File: config.mk
export PLATFORM = ihp-sg13g2
export DESIGN_NAME = mem_access_bridge
export DESIGN_NICKNAME = d
export VERILOG_FILES = /design/src/rtl/mem_bridge_pkg.sv /design/src/rtl/byte_lane_unit.sv /design/src/rtl/mem_access_bridge.sv
export SDC_FILE = /design/constraint.sdc
export NUM_CORES = 1
export LEC_CHECK = 0
export ABC_AREA = 1
export ABC_CLOCK_PERIOD_IN_PS = 1600
export BUFFER_PORTS_ARGS = -buffer_cell sg13g2_buf_2
export CORE_MARGIN = 24
export CORE_UTILIZATION = 45
export CTS_CLUSTER_DIAMETER = 30
export CTS_CLUSTER_SIZE = 6
export DETAILED_ROUTE_END_ITERATION = 8
export PLACE_DENSITY = 0.71
export SETUP_SLACK_MARGIN = 0.5
export SLEW_MARGIN = 20
export SYNTH_ARGS = -nofsm -noshare
export SYNTH_HDL_FRONTEND = slang
export SYNTH_HIERARCHICAL = 1
export SYNTH_SLANG_ARGS = --single-unit
File: constraint.sdc
create_clock -name clock -period 1.6 [get_ports clock]
set_input_delay 0 -clock clock [delete_from_list [all_inputs] [get_ports clock]]
set_output_delay 0 -clock clock [all_outputs]
set_load 0.01 [all_outputs]
File: src/rtl/mem_bridge_pkg.sv
// Shared definitions for the memory access bridge: size encodings, FSM states
// and little-endian lane helpers.
package mem_bridge_pkg;

    localparam logic [1:0] SZ_WORD = 2'b00;
    localparam logic [1:0] SZ_HALF = 2'b01;
    localparam logic [1:0] SZ_BYTE = 2'b10;

    typedef enum logic [2:0] {
        StIdle,
        StErr,
        StWr,
        StRdWait,
        StCapture,
        StRmwWr
    } bridge_state_e;

    // Illegal size or an offset not aligned to the access size.
    function automatic logic access_err(input logic [1:0] size, input logic [1:0] off);
        logic bad;
        case (size)
            SZ_WORD: bad = (off != 2'b00);
            SZ_HALF: bad = off[0];
            SZ_BYTE: bad = 1'b0;
            default: bad = 1'b1;
        endcase
        return bad;
    endfunction

    function automatic logic [7:0] lane_byte(input logic [31:0] word, input logic [1:0] k);
        logic [7:0] b;
        case (k)
            2'd0:    b = word[7:0];
            2'd1:    b = word[15:8];
            2'd2:    b = word[23:16];
            default: b = word[31:24];
        endcase
        return b;
    endfunction

    function automatic logic [15:0] lane_half(input logic [31:0] word, input logic j);
        logic [15:0] h;
        if (j) begin
            h = word[31:16];
        end else begin
            h = word[15:0];
        end
        return h;
    endfunction

endpackage

File: src/rtl/byte_lane_unit.sv
// Combinational lane logic: extracts/extends a load lane from a memory word and
// merges sub-word store data into an old word.
module byte_lane_unit
    import mem_bridge_pkg::*;
(
    input  logic [31:0] word_i,
    input  logic [31:0] wdata_i,
    input  logic [1:0]  off_i,
    input  logic [1:0]  size_i,
    input  logic        uns_i,
    output logic [31:0] load_o,
    output logic [31:0] merge_o
);

    logic [7:0]  byte_sel;
    logic [15:0] half_sel;
    logic        byte_ext;
    logic        half_ext;

    always_comb begin
        byte_sel = lane_byte(word_i, off_i);
        half_sel = lane_half(word_i, off_i[1]);
        byte_ext = ~uns_i & byte_sel[7];
        half_ext = ~uns_i & half_sel[15];
        load_o   = word_i;
        case (size_i)
            SZ_BYTE: load_o = {{24{byte_ext}}, byte_sel};
            SZ_HALF: load_o = {{16{half_ext}}, half_sel};
            default: load_o = word_i;
        endcase
    end

    always_comb begin
        merge_o = word_i;
        case (size_i)
            SZ_BYTE: begin
                case (off_i)
                    2'd0:    merge_o[7:0]   = wdata_i[7:0];
                    2'd1:    merge_o[15:8]  = wdata_i[7:0];
                    2'd2:    merge_o[23:16] = wdata_i[7:0];
                    default: merge_o[31:24] = wdata_i[7:0];
                endcase
            end
            SZ_HALF: begin
                if (off_i[1]) begin
                    merge_o[31:16] = wdata_i[15:0];
                end else begin
                    merge_o[15:0] = wdata_i[15:0];
                end
            end
            default: merge_o = wdata_i;
        endcase
    end

endmodule

File: src/rtl/mem_access_bridge.sv
// Sequences one datapath load/store into word-wide synchronous memory cycles,
// using read-modify-write for sub-word stores and flagging misaligned accesses.
module mem_access_bridge
    import mem_bridge_pkg::*;
#(
    parameter int unsigned MEM_LAT = 1
) (
    input  logic        clock,
    input  logic        reset,
    input  logic        req,
    input  logic        wr,
    input  logic [1:0]  size,
    input  logic        uns,
    input  logic [31:0] addr,
    input  logic [31:0] wdata,
    output logic [31:0] rdata,
    output logic        done,
    output logic        err,
    output logic        busy,
    output logic [31:0] mem_addr,
    output logic        mem_wr,
    output logic [31:0] mem_din,
    input  logic [31:0] mem_dout
);

    // RD_WAIT spans MEM_LAT+1 cycles: one to present the address, MEM_LAT to read.
    localparam logic [1:0] LatLast = 2'(MEM_LAT);

    bridge_state_e state_q, state_d;
    logic [1:0]    cnt_q, cnt_d;
    logic [31:0]   addr_q, addr_d;
    logic [31:0]   wdata_q, wdata_d;
    logic          wr_q, wr_d;
    logic [1:0]    size_q, size_d;
    logic          uns_q, uns_d;
    logic [31:0]   rdata_q, rdata_d;
    logic [31:0]   din_q, din_d;

    logic [31:0]   load_word;
    logic [31:0]   merge_word;

    byte_lane_unit u_lane (
        .word_i  (mem_dout),
        .wdata_i (wdata_q),
        .off_i   (addr_q[1:0]),
        .size_i  (size_q),
        .uns_i   (uns_q),
        .load_o  (load_word),
        .merge_o (merge_word)
    );

    always_comb begin
        state_d = state_q;
        cnt_d   = cnt_q;
        addr_d  = addr_q;
        wdata_d = wdata_q;
        wr_d    = wr_q;
        size_d  = size_q;
        uns_d   = uns_q;
        rdata_d = rdata_q;
        din_d   = din_q;

        case (state_q)
            StIdle: begin
                if (req) begin
                    addr_d  = addr;
                    wdata_d = wdata;
                    wr_d    = wr;
                    size_d  = size;
                    uns_d   = uns;
                    cnt_d   = 2'd0;
                    if (access_err(size, addr[1:0])) begin
                        state_d = StErr;
                    end else if (wr && (size == SZ_WORD)) begin
                        din_d   = wdata;
                        state_d = StWr;
                    end else begin
                        state_d = StRdWait;
                    end
                end
            end
            StRdWait: begin
                if (cnt_q == LatLast) begin
                    if (wr_q) begin
                        din_d   = merge_word;
                        state_d = StRmwWr;
                    end else begin
                        rdata_d = load_word;
                        state_d = StCapture;
                    end
                end else begin
                    cnt_d = cnt_q + 2'd1;
                end
            end
            StErr, StWr, StCapture, StRmwWr: begin
                state_d = StIdle;
            end
            default: begin
                state_d = StIdle;
            end
        endcase
    end

    always_comb begin
        done   = 1'b0;
        err    = 1'b0;
        mem_wr = 1'b0;
        case (state_q)
            StErr: begin
                done = 1'b1;
                err  = 1'b1;
            end
            StWr, StRmwWr: begin
                done   = 1'b1;
                mem_wr = ~reset;
            end
            StCapture: begin
                done = 1'b1;
            end
            default: begin
                done = 1'b0;
            end
        endcase
    end

    assign busy     = (state_q != StIdle);
    assign rdata    = rdata_q;
    assign mem_din  = din_q;
    assign mem_addr = {addr_q[31:2], 2'b00};

    always_ff @(posedge clock) begin
        if (reset) begin
            state_q <= StIdle;
            cnt_q   <= 2'd0;
            addr_q  <= 32'd0;
            wdata_q <= 32'd0;
            wr_q    <= 1'b0;
            size_q  <= 2'b00;
            uns_q   <= 1'b0;
            rdata_q <= 32'd0;
            din_q   <= 32'd0;
        end else begin
            state_q <= state_d;
            cnt_q   <= cnt_d;
            addr_q  <= addr_d;
            wdata_q <= wdata_d;
            wr_q    <= wr_d;
            size_q  <= size_d;
            uns_q   <= uns_d;
            rdata_q <= rdata_d;
            din_q   <= din_d;
        end
    end

endmodule

==> impl_metrics.py, run 1 <==
metrics = {
    "clock_tree": {
        "numCtsBuffers": 49,
        "clk_pin_slew_ps": 30,
        "cts_tree": "built",
        "ctsHtreeMaxLevel": 5,
        "clockBufferDepth": 3,
        "clkSinkCount": 137,
        "clk_latency_ps": 380,
        "cts-root-buf": "buf_8",
    },
    "critical_path": {
        "cp_slowest_cell": "dfrbpq_2",
        "path_cells": "inv_4, nand3_1, buf_1, inv_2, nand4_1, buf_4, buf_8, buf_16, o21ai_1, a21oi_1",
        "cp-end-kind": "flop",
        "crit_path_max_fanout": 7,
        "cp.required_ps": 1850,
        "crit_arrival_ps": 1650,
        "critPathLaunchType": "flop",
        "cp_top_family": "buffers and inverters",
        "path_buf_inv": 6,
        "crit_start": "state_q[2]",
        "r2r_start": "state_q[2]",
        "critical_path_class": "flop to flop",
        "critPathMaxStageDelay_ps": 200,
    },
    "timing": {
        "hold_violations": 0,
        "rsz0062_at_grt": "yes",
        "fanout_violations": 1,
        "worst_pin_slew_ps": 223.5,
        "maxSlewViolCount": 0,
        "fin_crit_ps": 1404,
        "clock_skew_ps": 19.70,
        "slew_headroom": 0.9109,
        "timing.final.crit_share": 0.8774,
        "fmax_ghz": 0.7124,
        "setup_viol": 0,
        "fin_tns_setup_ps": 0,
    },
    "power": {
        "p_leak_nw": 696.5,
        "p_per_area_nw_per_um2": 504.2,
        "p_sw_w": 0.002357,
        "ir_worst_vdd_mv": 15.55,
        "power_frac_comb": 0.174,
        "clkPwrFrac": 0.379,
        "internal-power_w": 0.009044,
        "p_sw_frac": 0.2067,
        "seq_power_share": 0.448,
    },
    "job": {
        "max_cap_violations": 0,
    },
    "global_routing": {
        "grt_pass1_vias": 8503,
        "antenna_found_initial": 0,
        "grt_overflow": 0,
        "grt_max_degree": 17,
        "grt_pass1_wl_um": 59960,
        "track_usage": 0.1035,
    },
    "synthesis": {
        "synth_common_cells": "nand2_1 (159), a21oi_1 (139), dfrbpq_1 (137)",
        "synth_cell_type_count": 24,
        "yosys_warnings": 4,
        "synth_area_leaders": "dfrbpq_1 (48%), a21oi_1 (9.1%), nand2_1 (8.3%)",
        "avgSynthCellArea_sq_um": 13.62,
        "ys_seq_elements": 137,
        "yosysSeqAreaShare": 0.4834,
        "synth.most_common_cell": "nand2_1",
        "synth_area_sq_um": 13880,
        "synth.top_cell.area_share": 0.4834,
        "ys.flop_type": "dfrbpq_1",
        "synth_top_area_cell": "dfrbpq_1",
        "synth_cells": 1019,
    },
    "finish": {
        "drive_gt1_frac": 0.2803,
        "syn_to_final_growth_pct": 62.89,
        "finalNonFillerCells": 1616,
        "n_antenna_cell": 0,
        "final_nets": 1711,
        "post-route-util": 0.7588,
        "nFillCells": 1163,
        "multiInputGateArea_sq_um": 5964,
        "regArea_sq_um": 6724,
    },
    "die": {
        "rows": 45,
        "die_w_um": 223.7,
        "io_pins": 203,
        "die_h_um": 223.7,
        "nWellTaps": 0,
        "core-area_sq_um": 29800,
        "dieArea_sq_um": 50020,
        "initial_core_util": 0.4659,
    },
    "outcome": {
        "violations": "max-fanout violations",
        "status": "complete, but fails checks",
    },
    "detailed_routing": {
        "drtPass1Iterations": 5,
        "vias": 8966,
        "wl_metal4_um": 2438,
        "wl_metal3_um": 18790,
        "viasPerCell": 5.548,
        "wl_um": 43620,
        "drtIter0Drc": 668,
        "drc": 0,
        "ant_nets": 0,
        "wl_per_cell_um": 26.99,
        "wirelength_metal2_um": 22340,
    },
    "placed_design": {
        "place.port_buffers": 200,
        "globalplace.congestion": 0.5862,
        "hpwl_um": 28920,
        "dp_cells": 1376,
    },
    "min_path": {
        "hold_class": "primary input to flop",
        "min_from": "addr[8]",
    },
}
routing by layer:
layer	part of all wire	track usage
Metal2	0.51	0.2546
Metal4	0.056	0.002066
Metal3	0.43	0.1667
Metal5	0.0012	0
worst register-to-register path, delay by kind of cell, from the launching register on:
family / cells / stage delay (ps)
AOI/OAI and AO/OA: 2 / 260
buffers and inverters: 6 / 500
DFF: 1 / 200
and+or+nand+nor: 2 / 310
flip-flops by register name (all words and copies together), names as in the netlist:
name     cells
wdata_q     32
state_q      3
wr_q         1
cnt_q        2
size_q       2
mem_din     32
addr_q      32
rdata       32
uns_q        1
worst paths after layout:
| kind | slack (ps) | cells after the start | endpoint |
|---|---|---|---|
| setup reg to reg | 200 | 10 | rdata[2] |
| hold reg to reg | 290 | 2 | rdata[9] |
| hold / removal | 160 | 4 | addr_q[8] |
| setup / recovery | 200 | 10 | rdata[2] |
power by group through the flow:
| stage | logic (W) | registers [W] | clock network (W) |
|---|---|---|---|
| 6_report | 0.00198 | 0.00510 | 0.00432 |
| 3_5_place_dp | 0.00127 | 0.00513 | 0 |
| 4_1_cts | 0.00160 | 0.00510 | 0.00430 |
| 5_1_grt | 0.00212 | 0.00512 | 0.00453 |
| 2_1_floorplan | 0.000802 | 0.00510 | 0 |
| 3_3_place_gp | 0.00125 | 0.00512 | 0 |
cell families after synthesis:
kind of cell,synth area share
buffers and inverters,0.1086
AND/OR/NAND/NOR,0.2126
flip-flops,0.4834
AO/OA/AOI/OAI,0.1943
other,0.001046
per-stage QoR:
stage	cell area (sq um)	setup WS (ps)	total power [W]	hold WS, ps
after floorplan	14930	392.8	0.005905	99.28
after global placement	16880	193.6	0.006376	162.5
after detailed placement	16880	142.1	0.006396	166.7
after CTS	21120	280.8	0.01099	125.4
after global routing	22610	97.93	0.01178	118.4
final	22610	196.2	0.01140	164.4
area by class of cell:
cell class	count	share of cell area
Sequential cell	137	0.2973
Multi-Input combinational cell	647	0.2637
Inverter	134	0.03346
Clock buffer	50	0.06683
Clock inverter	9	0.002166
Tie cell	139	0.04461
Timing Repair Buffer	500	0.2919
placed cells by master, fill, tap and decap left out:
master         instances
a21oi_1              126
a21oi_2               13
a22oi_1               27
buf_1                102
buf_16                43
buf_2                227
buf_4                  9
buf_8                 65
dfrbpq_1             130
dfrbpq_2               7
dlygate4sd3_1        104
inv_1                134
inv_2                  6
inv_4                  3
nand2_1              115
nand2_2               50
nand2b_1              35
nand2b_2               2
nand3_1               58
nand3b_1               1
nand4_1                5
nor2_1                 6
nor2_2                11
nor2b_1               51
nor2b_2               16
nor3_1                 4
o21ai_1              126
or2_2                  1
tiehi                137
tielo                  2
timing repair:
action	4_1_cts	5_1_grt
pin swaps	59	62
hold endpoints to repair	137	0
setup buffers	32	45
hold buffers	104	0
endpoints found under the setup margin	129	131
resized for setup	142	135
Power figures use the tool's default switching activity.
==> run 2: changes to the inputs <==
--- a/config.mk
+++ b/config.mk
@@ -6,7 +6,7 @@
 export NUM_CORES = 1
 export LEC_CHECK = 0
 export ABC_AREA = 1
-export ABC_CLOCK_PERIOD_IN_PS = 1600
+export ABC_CLOCK_PERIOD_IN_PS = 1650
 export BUFFER_PORTS_ARGS = -buffer_cell sg13g2_buf_2
 export CORE_MARGIN = 24
 export CORE_UTILIZATION = 45
==> constraint.sdc (replaced) <==
create_clock -name clock -period 1.65 [get_ports clock]
set_input_delay 0 -clock clock [delete_from_list [all_inputs] [get_ports clock]]
set_output_delay 0 -clock clock [all_outputs]
set_load 0.01 [all_outputs]
==> impl_metrics.py, run 2 (synthesis results as in run 1) <==
metrics = {
    "outcome": {
        "status": "complete, but fails checks",
        "violations": "max-fanout violations",
    },
    "detailed_routing": {
        "vias": 8787,
        "wirelength_metal2_um": 22330,
        "drtPass1Iterations": 5,
        "viasPerCell": 5.411,
        "wl_per_cell_um": 26.47,
        "wl_metal4_um": 2037,
        "wl_metal3_um": 18610,
        "drc": 0,
        "ant_nets": 0,
        "drtIter0Drc": 535,
        "top_layer_used": "Metal5",
        "wl_um": 42980,
    },
    "min_path": {
        "worstHoldPathCells": 5,
        "min_from": "mem_dout[0]",
        "hold-path-endpoint": "rdata[0]",
        "hold_class": "primary input to flop",
    },
    "timing": {
        "timing.final.crit_share": 0.8116,
        "setup_slack_ps": 310.9,
        "hold_violations": 0,
        "setup_viol": 0,
        "maxSlewViolCount": 0,
        "fanout_violations": 1,
        "fin_crit_ps": 1339,
        "worst_pin_slew_ps": 266.4,
        "fmax_ghz": 0.7468,
        "clock_skew_ps": 18.94,
        "slew_headroom": 0.8937,
        "rsz0062_at_grt": "yes",
        "fin_tns_setup_ps": 0,
    },
    "critical_path": {
        "r2r_start": "state_q[2]",
        "crit_path_max_fanout": 4,
        "rr_worst_depth": 13,
        "cp.required_ps": 1900,
        "critPathLaunchType": "flop",
        "cp_common_cell": "buf_1",
        "path_cells": "inv_4, nand3_1, inv_1, buf_1, buf_1, buf_1, buf_1, buf_1, buf_1, buf_2, nand2b_1, nor2b_2, nor3_2",
        "critical_path_class": "flop to flop",
        "cp_slowest_cell": "dfrbpq_2",
        "critPathMaxStageDelay_ps": 200,
        "r2r_slack_ps": 310,
        "cp-end-kind": "flop",
        "rr_endpoint": "cnt_q[1]",
        "crit_start": "state_q[2]",
        "crit_arrival_ps": 1590,
    },
    "clock_tree": {
        "cts-root-buf": "buf_8",
        "clk_latency_ps": 380,
        "numCtsBuffers": 49,
        "clk_pin_slew_ps": 30,
        "cts_tree": "built",
        "clockBufferDepth": 3,
        "clkSinkCount": 137,
        "ctsHtreeMaxLevel": 5,
    },
    "placed_design": {
        "placed_cell_area_sq_um": 16840,
        "hpwl_um": 28860,
        "place.port_buffers": 200,
        "globalplace.congestion": 0.5899,
        "post-place-ws_ps": 198.6,
    },
    "power": {
        "p_sw_frac": 0.2051,
        "finalPower_w": 0.01095,
        "internal-power_w": 0.008706,
        "clkPwrFrac": 0.381,
        "p_sw_w": 0.002247,
        "p_per_area_nw_per_um2": 492.3,
        "seq_power_share": 0.452,
        "power_frac_comb": 0.168,
        "ir_worst_vdd_mv": 13.75,
        "p_leak_nw": 692.0,
    },
    "die": {
        "rows": 45,
        "io_pins": 203,
        "initial_core_util": 0.4659,
        "die_w_um": 223.7,
        "nWellTaps": 0,
        "core-area_sq_um": 29800,
        "die_h_um": 223.7,
        "dieArea_sq_um": 50020,
    },
    "finish": {
        "syn_to_final_growth_pct": 60.23,
        "layout_common_cells": "buf_2 (236), tiehi (137), inv_1 (136)",
        "final_common_cell": "buf_2",
        "n_antenna_cell": 0,
        "final_nets": 1719,
        "finish.instance_area_sq_um": 22250,
        "drive_gt1_frac": 0.2863,
    },
    "global_routing": {
        "grt_overflow": 0,
        "track_usage": 0.1064,
        "grt_pass1_wl_um": 61550,
        "grt_max_degree": 17,
        "grt_pass1_vias": 8671,
        "antenna_found_initial": 0,
    },
    "job": {
        "max_cap_violations": 0,
    },
}
-- run 2: cell count changes in the layout (fill, tap and decap cells not counted), moves of 5 or more --
cell / previous run / this run
buf_8: 65 / 74
a21oi_1: 126 / 120
a21oi_2: 13 / 19
buf_16: 43 / 26
buf_2: 227 / 236
buf_4: 9 / 14
-- run 2: per-stage QoR --
| stage | hold WS, ps | util | instances |
|---|---|---|---|
| floorplan | 99.28 | - | 1156 |
| global placement | 162.5 | 0.5652 | 1372 |
| detailed placement | 162.3 | 0.5652 | 1372 |
| CTS | 10.58 | 0.7061 | 1588 |
| global route | 21.03 | 0.7465 | 1624 |
| finish | 31.69 | 0.7465 | 1624 |
-- run 2: repair_timing --
item,4_1_cts,5_1_grt
resized for setup,136,132
setup buffers,55,36
hold buffers,102,0
pin swaps,61,65
setup endpoints to repair,129,107
hold endpoints to repair,136,0
-- run 2: cell type report --
class,count,area [sq um]
Clock buffer,50,1511
Clock inverter,9,48.99
Fill cell,1258,7555
Inverter,134,749.3
Multi-Input combinational cell,647,6011
Sequential cell,137,6724
Tie cell,139,1009
Timing Repair Buffer,508,6193
-- run 2: power groups by stage --
stage               Combinational, W  Sequential (W)  Clock (W)
detailed placement           0.00123         0.00497          0
global placement             0.00121         0.00497          0
global route                 0.00198         0.00496    0.00436
finish                       0.00184         0.00495    0.00417
floorplan                   0.000774         0.00495          0
CTS                          0.00154         0.00494    0.00417
-- run 2: metal layers --
metal | track usage | up-vias
Metal5 | 0 | -
Metal4 | 0.002324 | 2
Metal3 | 0.1699 | 307
Metal2 | 0.2632 | 4025
Metal1 | - | 4453
-- run 2: how the worst max path moves through the flow --
stage | cells past startpoint | to | slack, ps
2_1_floorplan | 14 | mem_din[7] | 440
5_1_grt | 12 | rdata[16] | 220
3_3_place_gp | 13 | mem_din[21] | 270
6_report | 13 | cnt_q[1] | 310
3_5_place_dp | 9 | rdata[20] | 200
4_1_cts | 13 | mem_din[18] | 400
-- run 2: critical path, delay by kind of cell, from the launching register on --
family,cells,cell delay (ps)
flip-flops,1,200
buffers and inverters,9,570
AND/OR/NAND/NOR,4,430
==> run 3: changes to the inputs <==
--- a/config.mk
+++ b/config.mk
@@ -6,7 +6,7 @@
 export NUM_CORES = 1
 export LEC_CHECK = 0
 export ABC_AREA = 1
-export ABC_CLOCK_PERIOD_IN_PS = 1650
+export ABC_CLOCK_PERIOD_IN_PS = 1250
 export BUFFER_PORTS_ARGS = -buffer_cell sg13g2_buf_2
 export CORE_MARGIN = 24
 export CORE_UTILIZATION = 45
==> constraint.sdc (replaced) <==
create_clock -name clock -period 1.25 [get_ports clock]
set_input_delay 0 -clock clock [delete_from_list [all_inputs] [get_ports clock]]
set_output_delay 0 -clock clock [all_outputs]
set_load 0.01 [all_outputs]
==> impl_metrics.py, run 3 (synthesis results as in run 1) <==
metrics = {
    "clock_tree": {
        "clockBufferDepth": 3,
        "clkSinkCount": 137,
        "cts_tree": "built",
        "numCtsBuffers": 49,
        "ctsHtreeMaxLevel": 5,
        "clk_latency_ps": 370,
        "clk_pin_slew_ps": 30,
        "cts_hold_buf": 99,
        "cts-root-buf": "buf_8",
    },
    "timing": {
        "fmax_ghz": 0.7381,
        "setup_slack_ps": -104.8,
        "setup_viol": 61,
        "maxSlewViolCount": 0,
        "fanout_violations": 1,
        "timing.final.crit_share": 1.084,
        "fin_tns_setup_ps": -1630,
        "hold_violations": 1,
        "rsz0062_at_grt": "yes",
        "fin_crit_ps": 1355,
        "clock_skew_ps": 8.676,
        "whs_ps": -40.19,
        "slew_headroom": 0.9098,
        "worst_pin_slew_ps": 226.1,
    },
    "detailed_routing": {
        "drc": 0,
        "vias": 9090,
        "viasPerCell": 5.536,
        "ant_nets": 0,
        "top_layer_used": "Metal5",
        "wl_um": 44370,
        "drtPass1Iterations": 4,
        "wl_metal4_um": 2800,
        "wl_per_cell_um": 27.02,
        "drtIter0Drc": 538,
        "wl_metal3_um": 18870,
        "wirelength_metal2_um": 22700,
    },
    "critical_path": {
        "crit_path_max_fanout": 6,
        "r2r_slack_ps": -100,
        "critPathMaxStageDelay_ps": 210,
        "cp.required_ps": 1500,
        "path_cells": "buf_2, nor2_2, buf_2, buf_2, o21ai_1, nand3_1, nor2b_1, a21oi_1, nand3_1, nand2_1, nor2b_1",
        "crit_arrival_ps": 1610,
        "critPathLaunchType": "flop",
        "critical_path_class": "flop to flop",
        "rr_endpoint": "mem_din[30]",
        "cp_slowest_cell": "dfrbpq_2",
        "crit_start": "addr_q[1]",
        "cp_common_cell": "buf_2",
        "rr_worst_depth": 11,
        "r2r_start": "addr_q[1]",
        "path_buf_inv": 3,
        "cp_top_family": "simple AND/OR/NAND/NOR gates",
        "cp-end-kind": "flop",
    },
    "power": {
        "clkPwrFrac": 0.374,
        "p_per_area_nw_per_um2": 627.7,
        "seq_power_share": 0.443,
        "p_sw_frac": 0.2055,
        "power_frac_comb": 0.184,
        "ir_worst_vdd_mv": 28.84,
        "p_leak_nw": 660.1,
        "p_sw_w": 0.003033,
        "internal-power_w": 0.01172,
    },
    "placed_design": {
        "post-place-ws_ps": -40.31,
        "globalplace.congestion": 0.5768,
        "dp_cells": 1404,
        "place.port_buffers": 200,
        "hpwl_um": 29420,
    },
    "finish": {
        "layout_common_cells": "buf_2 (236), tiehi (137), inv_1 (134)",
        "n_antenna_cell": 0,
        "final_common_cell": "buf_2",
        "finalNonFillerCells": 1642,
        "syn_to_final_growth_pct": 69.33,
        "multiInputGateArea_sq_um": 6098,
        "drive_gt1_frac": 0.3124,
        "final_nets": 1736,
        "regArea_sq_um": 6724,
        "nFillCells": 1114,
    },
    "outcome": {
        "violations": "negative hold slack, max-fanout violations, negative setup slack",
        "status": "complete, but fails checks",
    },
    "min_path": {
        "worstHoldPathCells": 5,
        "min_from": "req",
        "hold-path-endpoint": "state_q[0]",
        "hold_class": "primary input to flop",
    },
    "global_routing": {
        "grt_pass1_wl_um": 63320,
        "grt_max_degree": 17,
        "grt_pass1_vias": 8829,
        "antenna_found_initial": 0,
        "grt_overflow": 0,
        "track_usage": 0.1091,
    },
    "die": {
        "io_pins": 203,
        "core-area_sq_um": 29800,
        "dieArea_sq_um": 50020,
        "die_w_um": 223.7,
        "nWellTaps": 0,
        "die_h_um": 223.7,
        "initial_core_util": 0.4659,
        "rows": 45,
    },
    "job": {
        "max_cap_violations": 0,
    },
}
## run 3: changes by cell type in the layout (fill, tap and decap cells not counted), moves of 12 or more
cell and change:
a21oi_1 -19, a21oi_2 +19, buf_1 -12, buf_16 +21, buf_8 +18
## run 3: worst max-delay path by stage
stage                       end  slack (ps)  cells after the start
floorplan            mem_din[7]          40                     14
global placement    mem_din[18]          -8                     13
detailed placement  mem_din[18]         -40                     13
CTS                 mem_din[18]          10                     13
global route        mem_din[24]        -180                     11
finish              mem_din[30]        -100                     11
## run 3: what timing repair did
action | 4_1_cts | 5_1_grt
setup buffers | 56 | 23
gates cloned | 0 | 0
gates resized for setup | 175 | 120
endpoints found under the hold margin | 135 | 1
pin swaps | 60 | 60
endpoints found under the setup margin | 141 | 141
## run 3: metrics by stage
step	power (W)	cell area, sq um	util	hold slack (ps)
floorplan	0.007716	15490	-	99.49
global placement	0.008279	17410	0.5842	162.9
detailed placement	0.008310	17440	0.5851	164.7
CTS	0.01434	22410	0.7521	-85.94
global route	0.01520	23510	0.7889	-46.09
finish	0.01476	23510	0.7889	-40.19
## run 3: final cells by class
| cell class | count | area share |
|---|---|---|
| Clock buffer | 51 | 0.06460 |
| Clock inverter | 9 | 0.002084 |
| Inverter | 134 | 0.03280 |
| Multi-Input combinational cell | 647 | 0.2594 |
| Sequential cell | 137 | 0.2860 |
| Tie cell | 139 | 0.04291 |
| Timing Repair Buffer | 525 | 0.3122 |
## run 3: metal layers
| layer | GRT usage | vias to the layer above |
|---|---|---|
| Metal5 | 0 | - |
| Metal4 | 0.004993 | 6 |
| Metal3 | 0.1709 | 407 |
| Metal2 | 0.2717 | 4177 |
| Metal1 | - | 4500 |
## run 3: power by group through the flow
stage	registers, W	clock network, W	logic, W
6_report	0.00653	0.00551	0.00271
5_1_grt	0.00655	0.00574	0.00291
4_1_cts	0.00652	0.00549	0.00233
3_5_place_dp	0.00657	0	0.00174
3_3_place_gp	0.00656	0	0.00172
2_1_floorplan	0.00654	0	0.00118
## run 3: worst reg2reg max path, stage delays in order (launching register included)
cell,delay [ps]
dfrbpq_2,210
buf_2,100
nor2_2,30
buf_2,100
buf_2,90
o21ai_1,120
nand3_1,210
nor2b_1,120
a21oi_1,80
nand3_1,90
nand2_1,50
nor2b_1,40
